**src/rtl/relu_pkg.sv**
```systemverilog
// Shared types and sizing helpers for the ReLU stream controller.
// The optional RELU_CTRL_PERF_EN build adds a busy-cycle counter to the top.
package relu_pkg;

  localparam int BUS_NUM_DEF          = 8;
  localparam int FIXED_DATA_WIDTH_DEF = 8;
  localparam int MEM_DEPTH_DEF        = 512;

  typedef enum logic [1:0] {
    IDLE  = 2'd0,
    RUN   = 2'd1,
    DRAIN = 2'd2,
    FIN   = 2'd3
  } state_t;

  function automatic int addr_width(input int depth);
    return (depth > 1) ? $clog2(depth) : 1;
  endfunction

  function automatic int word_width(input int lanes, input int lane_w);
    return lanes * lane_w;
  endfunction

endpackage

```
**src/rtl/relu_addr_gen.sv**
```systemverilog
// Job address/count generator: latches a base on load, counts beats on adv,
// and presents base+count wrapped modulo MEM_DEPTH.
module relu_addr_gen
  import relu_pkg::*;
#(
  parameter  int MEM_DEPTH  = MEM_DEPTH_DEF,
  localparam int ADDR_WIDTH = addr_width(MEM_DEPTH)
) (
  input  logic                  clk,
  input  logic                  rst_n,
  input  logic                  load,
  input  logic                  adv,
  input  logic [ADDR_WIDTH-1:0] base,
  output logic [ADDR_WIDTH-1:0] addr,
  output logic [ADDR_WIDTH:0]   cnt
);

  logic [ADDR_WIDTH-1:0] base_q;
  logic [ADDR_WIDTH+1:0] sum;
  logic [1:0]            unused_sum_hi;

  always_ff @(posedge clk or negedge rst_n) begin
    if (!rst_n) begin
      base_q <= '0;
      cnt    <= '0;
    end else if (load) begin
      base_q <= base;
      cnt    <= '0;
    end else if (adv) begin
      cnt    <= cnt + (ADDR_WIDTH+1)'(1);
    end
  end

  // Single conditional subtract suffices: base < MEM_DEPTH and cnt < MEM_DEPTH.
  always_comb begin
    sum = {2'b00, base_q} + {1'b0, cnt};
    if (sum >= (ADDR_WIDTH+2)'(MEM_DEPTH))
      sum = sum - (ADDR_WIDTH+2)'(MEM_DEPTH);
  end

  assign addr          = sum[ADDR_WIDTH-1:0];
  assign unused_sum_hi = sum[ADDR_WIDTH+1:ADDR_WIDTH];

endmodule

```
**src/rtl/relu_stream_ctrl.sv**
```systemverilog
// Streams len words from src_base through an external ReLU array into dst_base.
// Define RELU_CTRL_PERF_EN to add the perf_cycles busy-cycle counter output.
module relu_stream_ctrl
  import relu_pkg::*;
#(
  parameter  int BUS_NUM          = BUS_NUM_DEF,
  parameter  int FIXED_DATA_WIDTH = FIXED_DATA_WIDTH_DEF,
  parameter  int MEM_DEPTH        = MEM_DEPTH_DEF,
  localparam int ADDR_WIDTH       = addr_width(MEM_DEPTH),
  localparam int DW               = word_width(BUS_NUM, FIXED_DATA_WIDTH)
) (
  input  logic                  clk,
  input  logic                  rst_n,
  input  logic                  start,
  input  logic [ADDR_WIDTH-1:0] src_base,
  input  logic [ADDR_WIDTH-1:0] dst_base,
  input  logic [ADDR_WIDTH:0]   len,
  output logic                  busy,
  output logic                  done,
  output logic                  err,
  output logic                  mem_rd_en,
  output logic [ADDR_WIDTH-1:0] mem_rd_addr,
  input  logic [DW-1:0]         mem_rd_data,
  output logic [DW-1:0]         relu_in_data,
  output logic [BUS_NUM-1:0]    relu_in_vld,
  input  logic [DW-1:0]         relu_out_data,
  input  logic [BUS_NUM-1:0]    relu_out_vld,
`ifdef RELU_CTRL_PERF_EN
  output logic [31:0]           perf_cycles,
`endif
  output logic                  mem_wr_en,
  output logic [ADDR_WIDTH-1:0] mem_wr_addr,
  output logic [DW-1:0]         mem_wr_data
);

  state_t                state, state_nx;
  logic [ADDR_WIDTH:0]   len_q;
  logic [ADDR_WIDTH:0]   rd_cnt, wr_cnt, wr_cnt_nx;
  logic                  accept, rd_en, rd_vld_q, beat, wr_ok;

  assign busy      = (state != IDLE);
  assign accept    = start && (state == IDLE);
  assign rd_en     = (state == RUN) && (rd_cnt != len_q);
  // Any lane valid consumes a write slot; only a full-width beat is written.
  assign beat      = busy && (|relu_out_vld);
  assign wr_ok     = busy && (&relu_out_vld);
  assign wr_cnt_nx = wr_cnt + (ADDR_WIDTH+1)'(beat);

  relu_addr_gen #(.MEM_DEPTH(MEM_DEPTH)) u_rd_gen (
    .clk   (clk),
    .rst_n (rst_n),
    .load  (accept),
    .adv   (rd_en),
    .base  (src_base),
    .addr  (mem_rd_addr),
    .cnt   (rd_cnt)
  );

  relu_addr_gen #(.MEM_DEPTH(MEM_DEPTH)) u_wr_gen (
    .clk   (clk),
    .rst_n (rst_n),
    .load  (accept),
    .adv   (beat),
    .base  (dst_base),
    .addr  (mem_wr_addr),
    .cnt   (wr_cnt)
  );

  always_ff @(posedge clk or negedge rst_n) begin
    if (!rst_n) begin
      state    <= IDLE;
      len_q    <= '0;
      rd_vld_q <= 1'b0;
      err      <= 1'b0;
    end else begin
      state    <= state_nx;
      rd_vld_q <= rd_en;
      if (accept) begin
        len_q <= len;
        err   <= 1'b0;
      end else if (beat && !wr_ok) begin
        err   <= 1'b1;
      end
    end
  end

  // A zero-length job passes through RUN for one cycle with no reads.
  always_comb begin
    state_nx = state;
    case (state)
      IDLE:    if (accept) state_nx = RUN;
      RUN: begin
        if (len_q == '0)
          state_nx = FIN;
        else if (rd_cnt == len_q - (ADDR_WIDTH+1)'(1))
          state_nx = DRAIN;
      end
      DRAIN:   if (wr_cnt_nx == len_q) state_nx = FIN;
      FIN:     state_nx = IDLE;
      default: state_nx = IDLE;
    endcase
  end

  assign done         = (state == FIN);
  assign mem_rd_en    = rd_en;
  assign relu_in_vld  = {BUS_NUM{rd_vld_q}};
  assign relu_in_data = rd_vld_q ? mem_rd_data : '0;
  assign mem_wr_en    = wr_ok;
  assign mem_wr_data  = wr_ok ? relu_out_data : '0;

`ifdef RELU_CTRL_PERF_EN
  always_ff @(posedge clk or negedge rst_n) begin
    if (!rst_n)
      perf_cycles <= '0;
    else if (accept)
      perf_cycles <= '0;
    else if (busy)
      perf_cycles <= perf_cycles + 32'd1;
  end
`endif

endmodule

```
**config.mk**
```make
export PLATFORM = ihp-sg13g2
export DESIGN_NAME = relu_stream_ctrl
export DESIGN_NICKNAME = d
export VERILOG_FILES = /design/src/rtl/relu_pkg.sv /design/src/rtl/relu_addr_gen.sv /design/src/rtl/relu_stream_ctrl.sv
export SDC_FILE = /design/constraint.sdc
export NUM_CORES = 1
export LEC_CHECK = 0
export CAP_MARGIN = 10
export CELL_PAD_IN_SITES_DETAIL_PLACEMENT = 2
export CELL_PAD_IN_SITES_GLOBAL_PLACEMENT = 2
export CORE_ASPECT_RATIO = 0.7
export CORE_MARGIN = 20
export CORE_UTILIZATION = 38
export DETAILED_ROUTE_END_ITERATION = 10
export DONT_BUFFER_PORTS = 1
export HOLD_SLACK_MARGIN = 0.1
export PLACE_DENSITY = 0.88
export SLEW_MARGIN = 0
export SYNTH_ARGS = -nofsm -noshare
export SYNTH_HDL_FRONTEND = slang
export SYNTH_SLANG_ARGS = --single-unit
```
**constraint.sdc**
```tcl
create_clock -name clk -period 2.9 [get_ports clk]
set_input_delay 0.29 -clock clk [delete_from_list [all_inputs] [get_ports clk]]
set_output_delay 0.29 -clock clk [all_outputs]
set_load 0.01 [all_outputs]
```
==> results.txt, run 1 <==
RSZ-0062 raised after global routing = no
CTS root buf = buf_8
DR vias = 3669
Starting Density = 40.2%
CP max FO = 8
Die Ht = 160 um
Final core occ = 39.7%
CTS tree = done
Syn nets = 710
Mean Syn Cell Area = 14.4 um^2
Core box area = 0.0194 mm^2
Final Hold Viols = 0
# placed instances = 523
Final net count = 701
Worst-skew pair later-pin latency = 0.18 ns
Port bufs = 0
Row cnt = 30
Drt via density = 6.85
Area delta synth->final = -1.26%
CP arrival = 1.68 ns
Routability cong. = 0.846
Overall Global Routing Usage = 9.88%
Sink Count = 52
Final setup vio count = 0
Yosys warns = 1
Setup Fix Bufs, Post-CTS = 0
Post-cts gate resize count = 0
Setup WS post-layout = 0.925 ns
Max Root-Sink Buffers = 2
DR iter-0 viols = 189
Synth cell types = 34
Max-fanout violation count = 0
Worst slew pin tran = 0.653 ns
Die area = 0.0338 mm^2
Commonest non-fill, non-tap cell in the layout = and2_1
IO Count = 326
Status = complete, no violations
Crit path launch type = register
Post-CTS Hold Fix Bufs = 0
Worst EP required = 2.61 ns
Die Span X = 211 um
Share of layout cells above drive strength 1 = 3.36%
Slew margin rel. = 73.9%
Max-slew violation count = 0
#FFs+latches synth = 52
DP Wirelength = 23100 um
PD cells = 453 mW/mm^2
Largest net degree at the start of global routing = 53
Post-Syn Instances = 543
Max Clk Rate = 0.506 GHz
Final TNS setup = 0 ns
CTS H-Tree Depth = 3
Min-Delay Path Class = input port to async pin
Period minus WS final = 1.97 ns
Worst clock skew = 0.00421 ns
Most frequent cells in the layout = 140 x and2_1, 52 x dfrbpq_1, 50 x xnor2_1
Mapped Area = 0.00780 mm^2
DR WL/cell = 49.2 um
Final ANT Viol Nets = 0
First-pass GRT wire length = 36000 um
Finished Layout Cells = 536
Initial antenna violation count = 0
Post-synthesis sequential area ratio = 32.7%
Vias in the first global route = 3842
Pre-CTS setup slack = 1.03 ns
Worst VDD drop = 0.00331 V
Max Cap Violations = 0
Fin crit share = 68.1%
CTS clk-pin slew, worst paths = 0.03 ns
Tap Cells = 0
Critical path capture point type = output pin
WS Path Type = register to output pin
Final WL = 26400 um
Ant diodes = 0
Gr ovfl total = 0
TritonCTS buffer count = 9
Pleak = 0.752 uW
Remaining DRCs = 0
First-pass detailed-route iteration total = 4
-- through the flow --
step                      power [uW]  hold slack [ns]  area [um^2]
after floorplan                 2800            0.287         7800
after global placement          3020            0.303         7460
after detailed placement        3100            0.322         7460
after CTS                       3530            0.200         7700
after global routing            3700            0.195         7700
final                           3490            0.211         7700
-- kinds of logic after synthesis --
| group | after synthesis | share of synthesized area [%] |
|---|---|---|
| simple gates | 261 | 30.6 |
| xor+xnor | 77 | 14.3 |
| buf+inv | 72 | 8.94 |
| compound gates | 56 | 7.61 |
| flops | 52 | 32.7 |
| mux | 25 | 5.82 |
-- where the power goes --
part,switching (uW),internal [uW],total [uW]
combinational,874,616,1490
sequential,239,1340,1580
clock,188,233,421
-- sequential cells by signal, indices dropped and copies added (netlist names) --
name,count
err,1
len_q,10
rd_vld_q,1
state,2
u_rd_gen.base_q,9
u_rd_gen.cnt,10
u_wr_gen.base_q,9
u_wr_gen.cnt,10
-- per-layer routing --
layer	GRT usage, %	wire length (um)	vias to the layer above
Metal5	0.349	264	-
Metal4	1.95	1510	10
Metal3	14.4	11300	81
Metal2	24.1	13300	1800
Metal1	-	-	1778
-- cell usage after synthesis --
cell type	n	area share, %
nand3_1	10	1.2
a22oi_1	5	0.70
and2_1	140	16
and3_1	7	1.1
xnor2_1	50	9.3
o21ai_1	19	2.2
nor4_2	1	0.28
a21oi_2	1	0.19
mux2_1	25	5.8
nand2_1	23	2.1
a221oi_1	9	1.7
dfrbpq_1	52	33
nor2b_1	3	0.35
nand2b_1	4	0.47
a21oi_1	16	1.9
nor3_2	3	0.63
nor2_1	33	3.1
inv_1	17	1.2
buf_1	33	3.1
buf_8	7	2.1
or2_1	5	0.58
or4_1	2	0.37
nor4_1	3	0.42
buf_4	5	0.93
or3_1	1	0.16
and4_1	1	0.19
a21o_1	6	0.98
buf_2	9	1.0
nor3_1	10	1.2
xor2_1	27	5.0
nor2_2	2	0.28
nand4_1	8	1.1
buf_16	1	0.58
nand3b_1	5	0.81
-- path summary, 6_finish.rpt --
| check | slack (ns) | to | cells past startpoint | start |
|---|---|---|---|---|
| worst max-delay path | 0.93 | mem_wr_data[1] | 6 | state[0] |
| worst min-delay path | 0.21 | u_rd_gen.base_q[6] | 0 | rst_n |
| worst max register to register | 1.05 | state[0] | 8 | u_wr_gen.cnt[1] |
| worst min register to register | 0.33 | u_rd_gen.base_q[8] | 1 | u_rd_gen.base_q[8] |
| max in group asynchronous | 2.65 | u_wr_gen.base_q[2] | 0 | rst_n |
| min in group clk | 0.21 | u_rd_gen.base_q[7] | 2 | src_base[7] |
-- critical path, stage by stage, from the launching register on --
cell and delay, ns:
dfrbpq_1 0.22, nor2_1 0.10, nor3_1 0.54, buf_8 0.22, buf_1 0.10, buf_1 0.14
and2_1 0.17
-- cell type report --
type / count / area [um^2]
Sequential cell: 52 / 2550
Inverter: 17 / 92.5
Timing Repair Buffer: 35 / 272
Clock buffer: 9 / 212
Multi-Input combinational cell: 419 / 4550
Clock inverter: 4 / 21.8
Fill cell: 1316 / 11700
(Power assumes the default switching activity.)
==> run 2, diff against run 1 <==
Settings changed: CORE_UTILIZATION 38 to 32, PLACE_DENSITY 0.88 to 0.79.
Clock period 2.9 ns to 1.6 ns, I/O delays scaled along.
==> run 2 against run 1 <==
  * The flow now finishes with violations (setup timing)
  * Sequential power up 75%
  * Combinational power grew 120%
  * First-iteration DRC count increased by 6.9%
  * Critical endpoint is now mem_wr_addr[7]
  * Largest cell class unchanged
  * Highest routed layer unchanged
==> results.txt, run 2 (same netlist as run 1, synthesis figures left out) <==
Final ANT Viol Nets = 0 (unchanged)
Crit path launch type = register
DR iter-0 viols = 202 (+6.9%)
Min-Delay Path Class = input port to async pin
Final net count = 782 (+12%)
Power Total = 6830 uW (+96%)
Worst-skew pair later-pin latency = 0.18 ns (about the same)
DR vias = 3951 (+7.7%)
CTS root buf = buf_8
Core box area = 0.0232 mm^2 (+20%)
CP max FO = 3 (-5)
Worst VDD drop = 0.0139 V (+320%)
Final Hold Viols = 0 (unchanged)
First-pass detailed-route iteration total = 4 (unchanged)
DR WL/cell = 45.1 um (-8.4%)
Final core occ = 37.2% (-2.5 points)
Final setup vio count = 5 (+5)
Violated checks = setup timing
Area delta synth->final = 10.8%
WL Metal3 = 12200 um (+8.1%)
# placed instances = 559 (+6.9%)
Metal4 WL = 758 um (-50%)
Max Clk Rate = 0.545 GHz
Period minus WS final = 1.83 ns
Row cnt = 33 (+10%)
Max-slew violation count = 0 (unchanged)
Metal2 wire length = 14800 um (+11%)
Pleak = 0.940 uW (+25%)
Tap Cells = 0 (unchanged)
Critical path capture point type = output pin
Sink Count = 52 (unchanged)
Final WL = 27800 um (+5.4%)
CTS tree = done
Gr ovfl total = 0 (unchanged)
Setup WS post-layout = -0.234 ns (-1.16 ns)
CP arrival = 1.67 ns (about the same)
Drt via density = 6.40 (-6.5%)
IO Count = 326 (unchanged)
Ant diodes = 0 (unchanged)
TritonCTS buffer count = 9 (unchanged)
Slew margin rel. = 84.8% (+11 points)
Pre-CTS setup slack = -0.0969 ns (-1.13 ns)
Status = finished with violations
Initial antenna violation count = 0 (unchanged)
Max Cap Violations = 0 (unchanged)
RSZ-0062 raised after global routing = yes
Port bufs = 0 (unchanged)
Starting Density = 33.6% (-6.7 points)
Share of layout cells above drive strength 1 = 10.7% (+7.3 points)
Routability cong. = 0.803 (-5.1%)
CTS clk-pin slew, worst paths = 0.03 ns (about the same)
R2R setup slack = -0.06 ns (-1.11 ns)
Die area = 0.0387 mm^2 (+14%)
Most frequent cells in the layout = 139 x and2_1, 64 x buf_1, 50 x xnor2_1
FILL cells = 1631 (+24%)
WS Path Type = register to output pin
Max Root-Sink Buffers = 2 (unchanged)
Worst clock skew = 0.00784 ns (+0.00363 ns)
Largest net degree at the start of global routing = 53 (unchanged)
Overall Global Routing Usage = 9.06% (-0.82 points)
Commonest non-fill, non-tap cell in the layout = and2_1
CTS H-Tree Depth = 3 (unchanged)
Fin crit share = 115%
Max-fanout violation count = 0 (unchanged)
Remaining DRCs = 0 (unchanged)
Finished Layout Cells = 617 (+15%)
Worst EP required = 1.44 ns (-1.17 ns)
Die Span X = 227 um (+7.3%)
DP Wirelength = 23600 um (+2.2%)
Worst slew pin tran = 0.381 ns (-0.272 ns)
PD cells = 791 mW/mm^2 (+74%)
Vias in the first global route = 4113 (+7.1%)
Die Ht = 171 um (+6.7%)
First-pass GRT wire length = 38300 um (+6.4%)
Top flop regs = len_q (10), u_rd_gen.cnt (10), u_wr_gen.cnt (10)
[run 2: cell count changes in the layout (fill, tap and decap cells not counted), sizes merged]
cell / before / now
buf: 44 / 106
dlygate4sd3: 0 / 19
[run 2: stage by stage]
stage          TNS, ns  area, um^2  hold slack, ns
6_report        -0.817        8640          0.0894
5_1_grt          -2.20        8640           0.100
4_1_cts         -0.972        8370           0.101
3_3_place_gp         0        7790           0.259
3_5_place_dp    -0.248        7790           0.264
2_1_floorplan        0        7800           0.256
[run 2: path summary, 6_finish.rpt]
check | to | cells after the start | start
hold / removal | u_rd_gen.cnt[7] | 0 | rst_n
max in group asynchronous | u_rd_gen.base_q[4] | 1 | rst_n
min in group clk | u_wr_gen.base_q[3] | 1 | dst_base[3]
hold reg to reg | u_wr_gen.base_q[8] | 1 | u_wr_gen.base_q[8]
setup reg to reg | state[0] | 14 | u_wr_gen.cnt[0]
setup / recovery | mem_wr_addr[7] | 11 | u_wr_gen.base_q[1]
[run 2: area by class of cell]
| class | count | area [um^2] | share of cell area (%) |
|---|---|---|---|
| flip-flops and latches | 52 | 2560 | 29.6 |
| clock inverters | 4 | 21.8 | 0.252 |
| inverters | 17 | 92.5 | 1.07 |
| repair buffers | 116 | 1160 | 13.5 |
| clock buffers | 9 | 212 | 2.46 |
| multi-input cells | 419 | 4590 | 53.1 |
[run 2: where the power goes]
group / internal (uW) / total [uW] / switching (uW)
clock: 422 / 764 / 341
sequential: 2440 / 2770 / 323
combinational: 1440 / 3300 / 1860
[run 2: critical path: stages (launching register included)]
cell	delay (ns)
dfrbpq_2	0.19
buf_2	0.08
and3_1	0.14
a221oi_1	0.07
o21ai_1	0.20
a21o_1	0.18
nand3_1	0.09
a22oi_1	0.15
buf_2	0.12
o21ai_1	0.08
xnor2_1	0.10
buf_2	0.09
[run 2: repair_timing]
item                                    in CTS  in global routing
resized for setup                           17                 21
pin swaps                                   26                 22
hold endpoints to repair                     8                 10
hold buffers                                 8                 11
setup buffers                               23                  9
endpoints found under the setup margin      18                 36
[run 2: per-layer routing]
layer   track usage [%]  up-vias  part of all wire (%)
Metal1                -     1945                     -
Metal3             13.4       79                    44
Metal4            0.116        2                   2.7
Metal5                0        -                 0.014
Metal2             24.0     1925                    53
==> run 3, diff against run 2 <==
Settings changed: SYNTH_HIERARCHICAL from default to 1.
==> run 3 against run 2 <==
  * The run now ends clean
  * Synthesized cell count rose by 3.5%
  * Combinational power grew 22%
  * Hold slack worse by 0.010 ns
  * Sequential share of layout area decreased by 1.1 points
  * Global-route usage shrank 0.14 points
  * Die area increased by 1.1%
  * Worst setup slack better by 0.26 ns
  * Sequential cell count did not move
  * Maximum frequency grew 16%
  * Clock power is 3.7% higher
  * Non-clock buffer count fell by 17
  * Sequential power grew 7.6%
  * Critical endpoint is now u_rd_gen/cnt[8]
==> results.txt, run 3 <==
Die Ht = 172 um (+0.53%)
Status = complete, no violations
Max Cap Violations = 0 (unchanged)
Die Span X = 228 um (+0.57%)
Mean Syn Cell Area = 14.1 um^2 (-2.0%)
First-pass GRT wire length = 38300 um (about the same)
Drt via density = 6.80 (+6.2%)
Max Clk Rate = 0.635 GHz (+16%)
Metal4 usage = 0.704% (+0.59 points)
Sequential cell area = 0.00256 mm^2 (unchanged)
Tap Cells = 0 (unchanged)
Critical path capture point type = register
Final ANT Viol Nets = 0 (unchanged)
Most common cell in the synthesized netlist = and2_1
Routability cong. = 0.721 (-10%)
Share of layout cells above drive strength 1 = 9.40% (-1.3 points)
Final core occ = 37.2% (-0.040 points)
CTS tree = done
Seq pwr share = 38.2% (-2.3 points)
Cell Int Power = 4710 uW (+9.3%)
Final net count = 803 (+2.7%)
Sink Count = 52 (unchanged)
Metal3 capacity usage during global routing = 13.3% (-0.10 points)
PD cells = 870 mW/mm^2 (+10%)
CTS root buf = buf_8
Die area = 0.0391 mm^2 (+1.1%)
Largest net degree at the start of global routing = 53 (unchanged)
Yosys warns = 5 (+4)
Worst slew pin tran = 0.390 ns (+0.00889 ns)
Overall Global Routing Usage = 8.92% (-0.14 points)
GRT Metal2 Usage = 22.9% (-1.1 points)
CTS clk-pin slew, worst paths = 0.04 ns (about the same)
Max-fanout violation count = 0 (unchanged)
Area delta synth->final = 13.4%
Cell taking the most area after synthesis = dfrbpq_1
Worst VDD drop = 0.0137 V (-1.3%)
Net Sw Frac = 39.6% (+2.7 points)
Final Hold Viols = 0 (unchanged)
Initial antenna violation count = 0 (unchanged)
CTS H-Tree Depth = 3 (unchanged)
WS Path Type = register to register
Worst EP required = 1.66 ns (+0.22 ns)
Top flop regs = len_q (10), u_rd_gen/cnt (10), u_wr_gen/cnt (10)
Min-Delay Path Class = input port to async pin
CP arrival = 1.64 ns (-0.03 ns)
Psw = 3090 uW (+22%)
Final WL = 29400 um (+5.6%)
Most frequent cells in the layout = 131 x and2_1, 52 x buf_1, 50 x xnor2_1
Post-synth top cells = 131 x and2_1, 52 x dfrbpq_1, 50 x xnor2_1, 41 x nor2_1, 29 x nand2_1
Most used routing layer = Metal2
Pre-CTS setup slack = 0.0348 ns (+0.132 ns)
CP startpoint = len_q[0]
Worst-skew pair later-pin latency = 0.18 ns (about the same)
Area of the multi-input gates = 0.00490 mm^2 (+6.7%)
Starting Density = 32.8% (-0.79 points)
Synth Flop Type = dfrbpq_1
Reg-to-Reg Start = len_q[0]
Row cnt = 34 (+3.0%)
IO Count = 326 (unchanged)
#FFs+latches synth = 52 (unchanged)
Clock power share = 10.2% (-1.0 points)
Syn nets = 729 (+2.7%)
Crit path launch type = register
DR iter-0 viols = 254 (+26%)
Max Root-Sink Buffers = 2 (unchanged)
Finished Layout Cells = 638 (+3.4%)
# placed instances = 587 (+5.0%)
DR WL/cell = 46.0 um (+2.1%)
DR vias = 4339 (+9.8%)
Worst Reg2Reg Path Length in Cells = 11 (-3)
Gr ovfl total = 0 (unchanged)
Pleak = 0.982 uW (+4.5%)
Comb pwr share = 51.7% (+3.4 points)
Post-Syn Instances = 562 (+3.5%)
Fin crit share = 98.5% (-16 points)
First-pass detailed-route iteration total = 4 (unchanged)
Core box area = 0.0241 mm^2 (+3.8%)
Port bufs = 0 (unchanged)
Post-synthesis sequential area ratio = 32.2% (-0.45 points)
Max-slew violation count = 0 (unchanged)
CP max FO = 4 (+1)
Final setup vio count = 0 (-5)
Setup WS post-layout = 0.0240 ns (+0.258 ns)
Commonest non-fill, non-tap cell in the layout = and2_1
Share of the synthesized area in the top cell type = 32.2% (-0.45 points)
FILL cells = 1659 (+1.7%)
Slew margin rel. = 84.4% (-0.35 points)
Hold WS = 0.0789 ns (-0.0105 ns)
DP Wirelength = 24300 um (+2.6%)
Synth area leaders = dfrbpq_1 32%, and2_1 15%, xnor2_1 9.2%
Vias in the first global route = 4316 (+4.9%)
Synth cell types = 33 (-2.9%)
Period minus WS final = 1.58 ns (-0.258 ns)
Remaining DRCs = 0 (unchanged)
Power Total = 7790 uW (+14%)
Worst clock skew = 0.00722 ns (-0.000620 ns)
Ant diodes = 0 (unchanged)
TritonCTS buffer count = 9 (unchanged)
Mapped Area = 0.00791 mm^2 (+1.4%)
[run 3: changes by cell type after synthesis, sizes merged, moves of 6 or more]
cell,before,now
and4,1,7
nand2,23,29
buf,55,36
nor2b,3,10
inv,17,27
nor3,13,20
xor2,27,19
nor4,4,12
nor2,35,43
and2,140,131
[run 3: area by class of cell]
type	instances	area share, %
Multi-Input combinational cell	447	54.7
Sequential cell	52	28.6
Timing Repair Buffer	99	12.5
Clock buffer	9	2.37
Inverter	27	1.64
Clock inverter	4	0.243
[run 3: what timing repair did]
action / 4_1_cts / 5_1_grt
endpoints found under the setup margin: 19 / 38
gates resized for setup: 6 / 29
setup buffers: 1 / 13
endpoints found under the hold margin: 14 / 10
pin swaps: 2 / 13
hold buffers: 14 / 10
[run 3: metal layers]
metal   up-vias  wire length, um
Metal2     2190            15400
Metal1     2061                -
Metal4        0              989
Metal3       88            12900
Metal5        -                0
[run 3: power groups by stage]
stage	Sequential (uW)	Clock (uW)	Combinational, uW
after floorplan	2920	0	2800
after global placement	2940	0	3540
after detailed placement	2960	0	3730
after CTS	2950	792	3800
after global routing	3040	848	4400
final	2980	792	4030
[run 3: path summary, 6_finish.rpt]
kind / endpoint / slack, ns
setup / recovery: u_rd_gen/cnt[8] / 0.02
max in group asynchronous: u_wr_gen/base_q[3] / 1.48
hold / removal: u_rd_gen/base_q[8] / 0.08
min in group clk: len_q[1] / 0.13
setup reg to reg: u_rd_gen/cnt[8] / 0.02
hold reg to reg: u_rd_gen/base_q[8] / 0.33
[run 3: critical path: stages, from the launching register on]
cell,delay [ns]
dfrbpq_1,0.21
nor2b_1,0.17
or4_1,0.14
nor4_2,0.05
a21oi_2,0.10
nand4_1,0.19
nor2_2,0.12
nand4_1,0.13
buf_4,0.11
nor2_1,0.07
xnor2_1,0.11
nor2_1,0.05
[run 3: stage by stage]
stage | TNS (ns) | instance area [um^2]
after floorplan | 0 | 7910
after global placement | 0 | 8090
after detailed placement | 0 | 8090
after CTS | 0 | 8580
after global routing | -0.235 | 8960
final | 0 | 8960
[run 3: logic make-up (layout without fill, tap and decap cells)]
logic type	count (synthesis)	count (layout)	share of synthesized area, %
buffers and inverters	63	139	6.61
DFF	52	52	32.2
AOI/OAI and AO/OA	61	61	8.31
and+or+nand+nor	289	289	33.7
xor gates and xnor gates	69	69	12.7
muxes	28	28	6.45
